==> config.mk <==
export PLATFORM = asap7
export DESIGN_NAME = ssd_scan_ctrl
export DESIGN_NICKNAME = d
export VERILOG_FILES = /design/src/rtl/ssd_scan_ctrl.sv
export SDC_FILE = /design/constraint.sdc
export NUM_CORES = 1
export LEC_CHECK = 0
export ABC_CLOCK_PERIOD_IN_PS = 257
export BUFFER_PORTS_ARGS = -buffer_cell BUFx2_ASAP7_75t_R
export CORE_ASPECT_RATIO = 1.25
export CORE_MARGIN = 1
export CORE_UTILIZATION = 40
export CORNER = BC
export CTS_CLUSTER_SIZE = 24
export DETAILED_ROUTE_END_ITERATION = 10
export GPL_TIMING_DRIVEN = 0
export PLACE_DENSITY_LB_ADDON = 0.08
export SLEW_MARGIN = 30
export SYNTH_ARGS = -nofsm -noshare
export SYNTH_HDL_FRONTEND = slang
export SYNTH_SLANG_ARGS = --single-unit
==> constraint.sdc <==
# times in ps, capacitances in fF
create_clock -name clk -period 257 [get_ports clk]
set_clock_uncertainty 20 [all_clocks]
set_input_delay 51.4 -clock clk [delete_from_list [all_inputs] [get_ports clk]]
set_output_delay 51.4 -clock clk [all_outputs]
set_load 10 [all_outputs]
==> src/rtl/ssd_scan_ctrl.sv <==
// ssd_scan_ctrl: multiplexed four-digit seven-segment scan controller.
// Scans the digits round-robin. Display updates are applied only at frame
// boundaries, so one scan frame never mixes old and new values. Digits can
// optionally blink.
//
// Ports:
//   clk          system clock, all logic on the rising edge
//   rst          synchronous active-high reset
//   ssd[19:0]    four 5-bit character codes, [19:15] = digit 3 ... [4:0] = digit 0
//   upd          one-cycle request to load ssd into the display
//   blink_mask   bit i set -> digit i blinks
//   ack          one-cycle pulse once a requested value is being displayed
//   active_digit active-low digit enables, exactly one bit low
//   seven_in     character code for the enabled digit
//   frame        one-cycle pulse during each frame-boundary cycle
module ssd_scan_ctrl #(
  parameter int unsigned SCAN_DIV     = 100000,
  parameter int unsigned BLINK_FRAMES = 125
) (
  input  logic        clk,
  input  logic        rst,
  input  logic [19:0] ssd,
  input  logic        upd,
  input  logic [3:0]  blink_mask,
  output logic        ack,
  output logic [3:0]  active_digit,
  output logic [4:0]  seven_in,
  output logic        frame
);

  localparam int unsigned CNT_W  = (SCAN_DIV > 1) ? $clog2(SCAN_DIV) : 1;
  localparam int unsigned FCNT_W = 8;
  localparam logic [CNT_W-1:0]  CNT_MAX  = CNT_W'(SCAN_DIV - 1);
  localparam logic [FCNT_W-1:0] FCNT_MAX = FCNT_W'(BLINK_FRAMES - 1);

  localparam logic [4:0]  BLANK   = 5'b10101;
  localparam logic [19:0] BLANK_4 = {BLANK, BLANK, BLANK, BLANK};

  // scan FSM: one state per enabled digit
  localparam logic [1:0] IDX0 = 2'd0;
  localparam logic [1:0] IDX1 = 2'd1;
  localparam logic [1:0] IDX2 = 2'd2;
  localparam logic [1:0] IDX3 = 2'd3;

  // pending-update FSM
  localparam logic [0:0] IDLE = 1'b0;
  localparam logic [0:0] PEND = 1'b1;

  logic [CNT_W-1:0]  cnt,       cnt_n;
  logic [1:0]        idx,       idx_n;
  logic [0:0]        pend,      pend_n;
  logic [FCNT_W-1:0] fcnt,      fcnt_n;
  logic              phase,     phase_n;
  logic [19:0]       shadow,    shadow_n;
  logic [19:0]       pending,   pending_n;
  logic              ack_n;
  logic              frame_n;
  logic [3:0]        active_n;
  logic [4:0]        seven_n;
  logic [4:0]        code;
  logic              tick;
  logic              boundary;

  // State register
  always_ff @(posedge clk) begin
    if (rst) begin
      cnt          <= '0;
      idx          <= IDX0;
      pend         <= IDLE;
      fcnt         <= '0;
      phase        <= 1'b0;
      shadow       <= BLANK_4;
      pending      <= BLANK_4;
      ack          <= 1'b0;
      frame        <= 1'b0;
      active_digit <= 4'b1110;
      seven_in     <= BLANK;
    end else begin
      cnt          <= cnt_n;
      idx          <= idx_n;
      pend         <= pend_n;
      fcnt         <= fcnt_n;
      phase        <= phase_n;
      shadow       <= shadow_n;
      pending      <= pending_n;
      ack          <= ack_n;
      frame        <= frame_n;
      active_digit <= active_n;
      seven_in     <= seven_n;
    end
  end

  // Next-state and output logic
  always_comb begin
    cnt_n     = cnt;
    idx_n     = idx;
    pend_n    = pend;
    fcnt_n    = fcnt;
    phase_n   = phase;
    shadow_n  = shadow;
    pending_n = pending;
    ack_n     = 1'b0;
    code      = BLANK;

    tick     = (cnt == CNT_MAX);
    boundary = tick && (idx == IDX3);

    cnt_n = tick ? '0 : cnt + CNT_W'(1);

    case (idx)
      IDX0:    if (tick) idx_n = IDX1;
      IDX1:    if (tick) idx_n = IDX2;
      IDX2:    if (tick) idx_n = IDX3;
      IDX3:    if (tick) idx_n = IDX0;
      default: idx_n = IDX0;
    endcase

    // Capture requests; a later upd simply overwrites the earlier one
    if (upd) pending_n = ssd;

    case (pend)
      IDLE:    if (upd && !boundary) pend_n = PEND;
      PEND:    if (boundary) pend_n = IDLE;
      default: pend_n = IDLE;
    endcase

    // An upd that lands on the boundary bypasses the pending register
    if (boundary) begin
      if (upd) begin
        shadow_n = ssd;
        ack_n    = 1'b1;
      end else if (pend == PEND) begin
        shadow_n = pending;
        ack_n    = 1'b1;
      end
    end

    if (boundary) begin
      if (fcnt == FCNT_MAX) begin
        fcnt_n  = '0;
        phase_n = ~phase;
      end else begin
        fcnt_n = fcnt + FCNT_W'(1);
      end
    end

    // Registered frame is high while the state sits on the boundary cycle
    frame_n = (cnt_n == CNT_MAX) && (idx_n == IDX3);

    case (idx)
      IDX0:    code = shadow[4:0];
      IDX1:    code = shadow[9:5];
      IDX2:    code = shadow[14:10];
      IDX3:    code = shadow[19:15];
      default: code = BLANK;
    endcase

    seven_n  = (blink_mask[idx] && phase) ? BLANK : code;
    active_n = ~(4'b0001 << idx);
  end

endmodule

Yosys cells after proc, flatten, opt, wreduce, memory -nomap -nowiden:

Cells that the tools add are included.

* flip-flop bits (word level): 80
* input port bits: 27
* output and inout bits: 11
* logic and storage cells: 54

* add/subtract/negate cells: 2
* magnitude comparators: 1
* equality and inequality tests: 7
* shifts and indexed selects: 1
* mux-type cells: 17
* bitwise logic cells: 4
* reductions and logical operators: 11

Operator list (number)
* 20-bit 2-to-1 mux: 2
* 17-bit equality test, second input constant: 2
* 5-bit case mux with 4 select lines: 1
* 17-bit by 1-bit adder with 17-bit output, second input constant: 1
* 17-bit 2-to-1 mux: 1
* 8-bit by 1-bit adder with 8-bit output, second input constant: 1
* 8-bit by 7-bit equality test with 1-bit output, second input constant: 1
* 2-bit 2-to-1 mux: 4
* 8-bit 2-to-1 mux: 1
* 2-bit case mux with 4 select lines: 1
* 2-bit equality test, second input constant: 3
* 1-bit 2-to-1 mux: 5
* 1-bit logical AND: 4
* 4-bit NOT: 1
* 2-bit AND reduction: 2
* 2-bit OR reduction: 2
* 1-bit by 2-bit left shift with 4-bit output, first input constant: 1
* 2-bit by 3-bit less-than comparator with 1-bit output, second input constant: 1
* 1-bit NOT: 3
* 1-bit binary-select mux with 2-bit select: 1
* 2-bit by 1-bit equality test with 1-bit output, second input constant: 1
* 2-bit logical NOT: 1
* 1-bit case mux with 2 select lines: 1
* 2-bit nonzero test: 1
* 1-bit logical NOT: 1

Longest topological paths before layout:

Gate-level depths: netlist of the first run.

* word-level depth: 6
* mapped depth: 7
* mapped depth without buffers: 5

Worst setup path after synthesis of the first run:

OpenSTA, ideal clock, no wires.

* path kind: register to register
* from: register cnt[0]
* to: register frame
* library setup time: 14.8 ps
* data arrival time: 209.8 ps
* required time: 222.2 ps
* setup slack: 12.4 ps
* cell stages (with the launch flop): 6
* path buffers: 0
* period minus slack after synthesis: 244.6 ps
* cells stage by stage: DFFHQNx1 > OR5x1 > OR5x1 > XOR2x2 > AND5x1 > AND5x1

* cells in the longest elaborated chain, start to end: 5
* elaborated cells on any way between the ends: 11
* classes of those cells: 1 x add/sub; 3 x eq/ne; 6 x mux; 1 x reduce/logical

Ends and longest elaborated chain
* start, declared: RTL line 49 `logic [CNT_W-1:0] cnt, cnt_n;`
* start signal, assigned: RTL line 79 `cnt <= cnt_n;`
* parallel branches: the longest is 4 deep, another holds 17-bit by 1-bit adder with 17-bit output
* 1-bit logical AND (*): RTL line 148 `frame_n = (cnt_n == CNT_MAX) && (idx_n == IDX3);`
* end signal, assigned: RTL line 87 `frame <= frame_n;`
* end, declared: RTL line 28 `output logic frame`

Every way passes the cells marked *.
A chain may end at the register's enable or synchronous reset.

Worst setup path after layout of the first run:

Same ends and word-level chain as after synthesis.

==> results of run 1 <==
layout make-up:
class | instances | area (µm²)
clock inverter | 3 | 0.248
sequential | 80 | 23.4
clock buffer | 13 | 1.74
fill | 716 | 71.9
inverter | 39 | 1.71
buffer | 24 | 1.97
multi-input combinational | 280 | 27.5
timing repair buffer | 42 | 3.13
tap | 96 | 2.80
critical path: cells and delay by family, from the launching register on:
kind / cells / cell delay (ps)
AND/OR/NAND/NOR: 4 / 146
XOR/XNOR: 1 / 28
flip-flops: 1 / 48
cells by family (layout without fill, tap and decap cells):
logic type      count (synthesis)  in the layout  share of synthesized area, %
xor+xnor                        8              8                          2.38
simple gates                  187            187                          31.3
compound gates                 85             85                          16.7
flops                          80             80                          42.8
buf+inv                        63            121                          6.74
layer usage:
layer | global-route usage (%) | part of all wire [%] | wire (µm)
M2 | 15.1 | 42 | 412
M5 | 2.40 | 3.4 | 34
M7 | 0 | 0 | 0
M4 | 1.80 | 4.2 | 42
M3 | 13.6 | 51 | 502
M6 | 0 | 0 | 0
sequential cells by signal, summed over array words and instances, names as in the netlist:
register / count
phase: 1
cnt: 17
active_digit: 4
idx: 2
seven_in: 5
pend: 1
shadow: 20
fcnt: 8
frame: 1
ack: 1
pending: 20
worst max path at each step:
stage                start    end  slack, ps  cells past startpoint
floorplan           cnt[0]  frame         12                      5
global placement    cnt[0]  frame          2                      5
detailed placement  cnt[0]  frame          1                      5
CTS                 cnt[0]  frame        0.8                      5
global route        cnt[0]  frame        0.3                      5
finish              cnt[0]  frame          3                      5
repair_timing:
item / 4_1_cts / 5_1_grt
setup endpoints to repair: 0 / 1
setup buffers: 0 / 5
resized for setup: 0 / 2
synthesized netlist by cell type, drive strengths merged, types with 4 or more instances:
cell and number:
AND3 21, OAI21 10, XNOR2 4, OR4 10
OR5 9, OR2 37, AND5 4, NOR2 5
AO21 24, OR3 14, BUF 24, AND2 26
OA211 18, INV 39, DFFHQN 80, OA21 27
XOR2 4, NAND2 59
power breakdown:
group          internal, mW  switching [mW]  total (mW)
registers             0.476         0.00495       0.481
clock network         0.178           0.170       0.348
logic                0.0347          0.0289      0.0637
stage by stage:
| step | power, mW | hold WS, ps | std cells |
|---|---|---|---|
| 2_1_floorplan | 0.543 | 19.7 | 423 |
| 3_5_place_dp | 0.559 | 22.2 | 556 |
| 4_1_cts | 0.894 | 6.77 | 572 |
| 6_report | 0.893 | 7.53 | 577 |
| 3_3_place_gp | 0.558 | 21.9 | 556 |
| 5_1_grt | 0.914 | 5.72 | 577 |
==> results.sh, run 1 <==
export IMPL_setup_slack_ps=3.42
export IMPL_tritoncts="done"
export IMPL_post_place_ws_ps=1.27
export IMPL_leakagePower_nw=41.7
export IMPL_via_total_after_detailed_routing=3600
export IMPL_timing_critical_path_to_type="flop"
export IMPL_insertion_delay_ps=48
export IMPL_floorplan_io_pins=38
export IMPL_clockBufferDepth=2
export IMPL_drtPass1Iterations=3
export IMPL_die_w_um=12.4
export IMPL_maxCapViolations=0
export IMPL_fmax_mhz=3940
export IMPL_fp_dieArea_um2=187
export IMPL_final_cell_mix="DFFHQNx1, NAND2x1, BUFx2"
export IMPL_synthFlopType="DFFHQNx1"
export IMPL_cts_root_buf="BUFx4"
export IMPL_cts_sinks=80
export IMPL_cts_clk_slew_worst_paths_ps=19
export IMPL_final_common_cell="DFFHQNx1"
export IMPL_cts_hold_buf=0
export IMPL_die_height_um=15.1
export IMPL_port_buffer_count=37
export IMPL_required_ps=275
export IMPL_min_delay_path_class="primary input to flop"
export IMPL_wl_per_cell_um=1.72
export IMPL_type_of_element_launching_the_critical_path="flop"
export IMPL_synthesis_yosys_warnings=1
export IMPL_wire_length_of_the_first_global_routing_pass_mm=1.61
export IMPL_fin_util_pct=46.5
export IMPL_fin_tns_setup_ps=0
export IMPL_synth_largest_area_cell="DFFHQNx1"
export IMPL_critPathArrivalTime_ps=271
export IMPL_clock_buffer_count_from_cts=9
export IMPL_num_rows=48
export IMPL_crit_reg2reg_capture="frame"
export IMPL_timing_hold_worst_endpoint="cnt[14]"
export IMPL_place_hpwl_um=733
export IMPL_initial_core_util_pct=40.6
export IMPL_timing_worst_slew_pin_value_ps=56.7
export IMPL_grt_ovfl_total=0
export IMPL_area_share_of_the_leading_cell_type_in_the_synthesized_netlist_pct=42.8
export IMPL_syn_mean_instance_area_um2=0.129
export IMPL_core_region_area_um2=134
export IMPL_post_drt_via_cell_ratio=6.24
export IMPL_setup_viol=0
export IMPL_n_antenna_cell=0
export IMPL_final_period_minus_worst_setup_slack_ps=254
export IMPL_hold_path_startpoint="rst"
export IMPL_post_synth_inst_count=423
export IMPL_totalWireLength_um=992
export IMPL_netlist_area_before_placement_um2=54.5
export IMPL_routabilityCongestion=0.532
export IMPL_synth_seq_cells=80
export IMPL_drt_initial_drc_count=66
export IMPL_ys_async_sr_fraction_pct=0
export IMPL_grt_max_degree=14
export IMPL_yosysSeqAreaShare_pct=42.8
export IMPL_number_of_global_route_vias_before_repair=3446
export IMPL_slew_violations=0
export IMPL_timing_worst_setup_path_type="flop to flop"
export IMPL_post_synth_cell_types=27
export IMPL_rsz0062_at_grt="false"
export IMPL_cts_htree_levels=3
export IMPL_placed_cell_area_um2=60.0
export IMPL_run_status="completed"
export IMPL_netlist_top_cells_area="DFFHQNx1, NAND2x1, OR2x2"
export IMPL_hold_path_cell_count=3
export IMPL_timing_final_crit_share_pct=98.7
export IMPL_worst_r2r_startpoint="cnt[0]"
export IMPL_rrSetupSlack_ps=3
export IMPL_power_per_cell_area_mw_per_mm2=14300
export IMPL_rr_worst_depth=5
export IMPL_cpMaxStageDelayCell="DFFHQNx2"
export IMPL_area_growth_synth_to_final_pct=14.6
export IMPL_crit_fanout=5
export IMPL_synthesis_nets=450
export IMPL_slew_headroom_pct=82.3
export IMPL_grt_usage_pct=6.76
export IMPL_proportion_of_layout_cells_with_a_drive_suffix_above_1_pct=42.4
export IMPL_final_antenna_violating_net_count=0
export IMPL_finalInstanceArea_um2=62.5
export IMPL_post_route_drc_count=0
export IMPL_timing_critical_path_slowest_cell_delay_ps=48
export IMPL_hold_violations=0
export IMPL_layout_nets=503
export IMPL_path_cells="OR5x1 -> OR5x1 -> XOR2x2 -> AND5x1 -> AND5x1"
export IMPL_vdd_ir_drop_max_mv=5.11
(Power assumes the default switching activity.)
==> run 2: changes to the inputs <==
- ABC_AREA: not set -> 1
==> run 2 against run 1 <==
Sequential share of layout area fell by 0.67 points. Largest power group unchanged. Area after synthesis rose by 0.77%. Critical path type unchanged. Highest routed layer unchanged. Setup slack improved by 6.9 ps. Combinational power fell by 4.1%. Count of clock-buffer cells in the layout rose by 2. Cell count rose by 1.2%. Wire length fell by 2.4%. Register-to-register slack improved by 7 ps. Maximum frequency rose by 2.8%. Utilization rose by 0.67 points.
==> results.sh, run 2 <==
export IMPL_post_drt_via_cell_ratio=5.89
export IMPL_hold_violations=0
export IMPL_maxCapViolations=0
export IMPL_cts_hold_buf=0
export IMPL_fp_dieArea_um2=189
export IMPL_port_buffer_count=36
export IMPL_post_synth_inst_count=426
export IMPL_initial_core_util_pct=40.7
export IMPL_routed_top_layer="M5"
export IMPL_run_status="completed"
export IMPL_synth_largest_area_cell="DFFHQNx1"
export IMPL_hold_path_cell_count=2
export IMPL_drtPass1Iterations=2
export IMPL_n_antenna_cell=0
export IMPL_via_total_after_detailed_routing=3440
export IMPL_timing_critical_path_to_type="flop"
export IMPL_num_rows=48
export IMPL_routabilityCongestion=0.512
export IMPL_slew_violations=0
export IMPL_finalInstanceArea_um2=63.7
export IMPL_ys_async_sr_fraction_pct=0
export IMPL_total_power_uw=947
export IMPL_synthesis_yosys_warnings=1
export IMPL_area_share_of_the_leading_cell_type_in_the_synthesized_netlist_pct=42.5
export IMPL_worst_r2r_startpoint="cnt[2]"
export IMPL_synth_seq_cells=80
export IMPL_netlist_area_before_placement_um2=54.9
export IMPL_grt_usage_pct=6.68
export IMPL_wl_m4_um=33
export IMPL_syn_mean_instance_area_um2=0.129
export IMPL_final_period_minus_worst_setup_slack_ps=247
export IMPL_setup_slack_ps=10.3
export IMPL_leakagePower_nw=38.6
export IMPL_min_delay_path_class="primary input to flop"
export IMPL_setup_viol=0
export IMPL_post_route_drc_count=0
export IMPL_vdd_ir_drop_max_mv=3.86
export IMPL_clock_buffer_count_from_cts=9
export IMPL_proportion_of_layout_cells_with_a_drive_suffix_above_1_pct=27.5
export IMPL_place_hpwl_um=748
export IMPL_rsz0062_at_grt="false"
export IMPL_grt_ovfl_total=0
export IMPL_cts_sinks=80
export IMPL_layout_nets=510
export IMPL_timing_final_crit_share_pct=96.0
export IMPL_cts_clk_slew_worst_paths_ps=19
export IMPL_grt_max_degree=14
export IMPL_area_growth_synth_to_final_pct=15.9
export IMPL_cts_htree_levels=3
export IMPL_wire_length_of_the_first_global_routing_pass_mm=1.59
export IMPL_floorplan_io_pins=38
export IMPL_fmax_mhz=4050
export IMPL_tritoncts="done"
export IMPL_netlist_top_cells_area="DFFHQNx1, NOR2x1, NAND2x1"
export IMPL_crit_reg2reg_capture="shadow[3]"
export IMPL_synthFlopType="DFFHQNx1"
export IMPL_die_w_um=12.5
export IMPL_drt_initial_drc_count=57
export IMPL_crit_fanout=10
export IMPL_required_ps=274
export IMPL_final_antenna_violating_net_count=0
export IMPL_insertion_delay_ps=47
export IMPL_number_of_global_route_vias_before_repair=3433
export IMPL_final_common_cell="DFFHQNx1"
export IMPL_totalWireLength_um=968
export IMPL_fillCellCount=764
export IMPL_power_per_cell_area_mw_per_mm2=14900
export IMPL_cts_root_buf="BUFx4"
export IMPL_leading_post_synthesis_cells_by_instance_count="DFFHQNx1, NOR2x1, INVx1"
export IMPL_timing_worst_setup_path_type="flop to flop"
export IMPL_final_cell_mix="DFFHQNx1, NOR2x1, INVx1"
export IMPL_critPathArrivalTime_ps=264
export IMPL_slew_headroom_pct=80.2
export IMPL_reg_largest_list="pending: 20 flops, shadow: 20 flops, cnt: 17 flops"
export IMPL_hold_path_startpoint="rst"
export IMPL_timing_hold_worst_endpoint="cnt[0]"
export IMPL_m3_length_um=497
export IMPL_fin_tns_setup_ps=0
export IMPL_synthesis_nets=453
export IMPL_type_of_element_launching_the_critical_path="flop"
export IMPL_core_region_area_um2=135
export IMPL_synth_most_common_cell="DFFHQNx1"
export IMPL_rrSetupSlack_ps=10
export IMPL_clockBufferDepth=2
export IMPL_wl_per_cell_um=1.66
export IMPL_rr_worst_depth=10
export IMPL_post_place_ws_ps=-18.3
export IMPL_timing_worst_slew_pin_value_ps=63.4
export IMPL_die_height_um=15.1
export IMPL_fin_util_pct=47.2
export IMPL_wirelength_m2_um=405
export IMPL_post_synth_cell_types=31
export IMPL_placed_cell_area_um2=60.4
export IMPL_yosysSeqAreaShare_pct=42.5
## run 2: cell count changes in the layout (fill, tap and decap cells not counted), moves of 12 or more
cell     delta
INVx1      +16
AND2x2     -13
NOR2x1     +65
OR2x2      -35
AOI21x1    +15
OA211x2    -16
NAND2x1    -19
OR3x1      -12
## run 2: timing repair
item | in CTS | in global routing
setup buffers | 3 | 7
pin swaps | 0 | 2
resized for setup | 1 | 3
endpoints found under the setup margin | 23 | 21
## run 2: cell families after synthesis
group | after synthesis | share of synthesized area, %
xor gates and xnor gates | 5 | 1.46
and+or+nand+nor | 166 | 29.1
buffers and inverters | 73 | 6.79
AOI/OAI and AO/OA | 102 | 20.2
DFF | 80 | 42.5
## run 2: report_power, final
part	switching [mW]	internal [mW]	leakage (nW)
Sequential	0.00388	0.475	12.2
Combinational	0.0350	0.0261	24.3
Clock	0.171	0.235	2.08
Total	0.210	0.736	38.6
## run 2: area by class of cell
cell class	instances	area (µm²)	share of cell area, %
multi-input combinational	273	27.9	43.8
inverter	57	2.52	3.96
clock inverter	1	0.102	0.160
buffer	16	1.21	1.90
clock buffer	15	2.29	3.59
sequential	80	23.4	36.7
tap	96	2.80	4.40
timing repair buffer	46	3.50	5.49
## run 2: how the worst max path moves through the flow
stage | to | depth (start not counted) | startpoint
6_report | shadow[3] | 10 | cnt[2]
3_3_place_gp | fcnt[6] | 10 | cnt[8]
5_1_grt | shadow[11] | 11 | cnt[12]
3_5_place_dp | fcnt[6] | 10 | cnt[8]
2_1_floorplan | fcnt[6] | 10 | cnt[8]
4_1_cts | shadow[11] | 10 | cnt[0]
## run 2: critical path: stages (launching register included)
cell and delay, ps:
DFFHQNx1 50, NOR2x2 18, NAND2x2 19, NOR3x2 16, NAND2x2 19, NOR2x2 16, NAND2x2 17, INVx2 7
BUFx3 18, AO21x1 20, AOI21x1 9
## run 2: layer usage
metal | GRT usage, % | vias to the layer above
M7 | 0 | -
M6 | 0 | 0
M5 | 2.34 | 0
M4 | 1.82 | 32
M3 | 13.8 | 80
M2 | 14.5 | 1845
M1 | - | 1483
## run 2: per-stage QoR
stage / hold slack [ps] / cells
finish: 3.72 / 584
global route: 1.98 / 584
CTS: 2.96 / 577
detailed placement: 16.1 / 558
global placement: 15.7 / 558
floorplan: 14.8 / 426
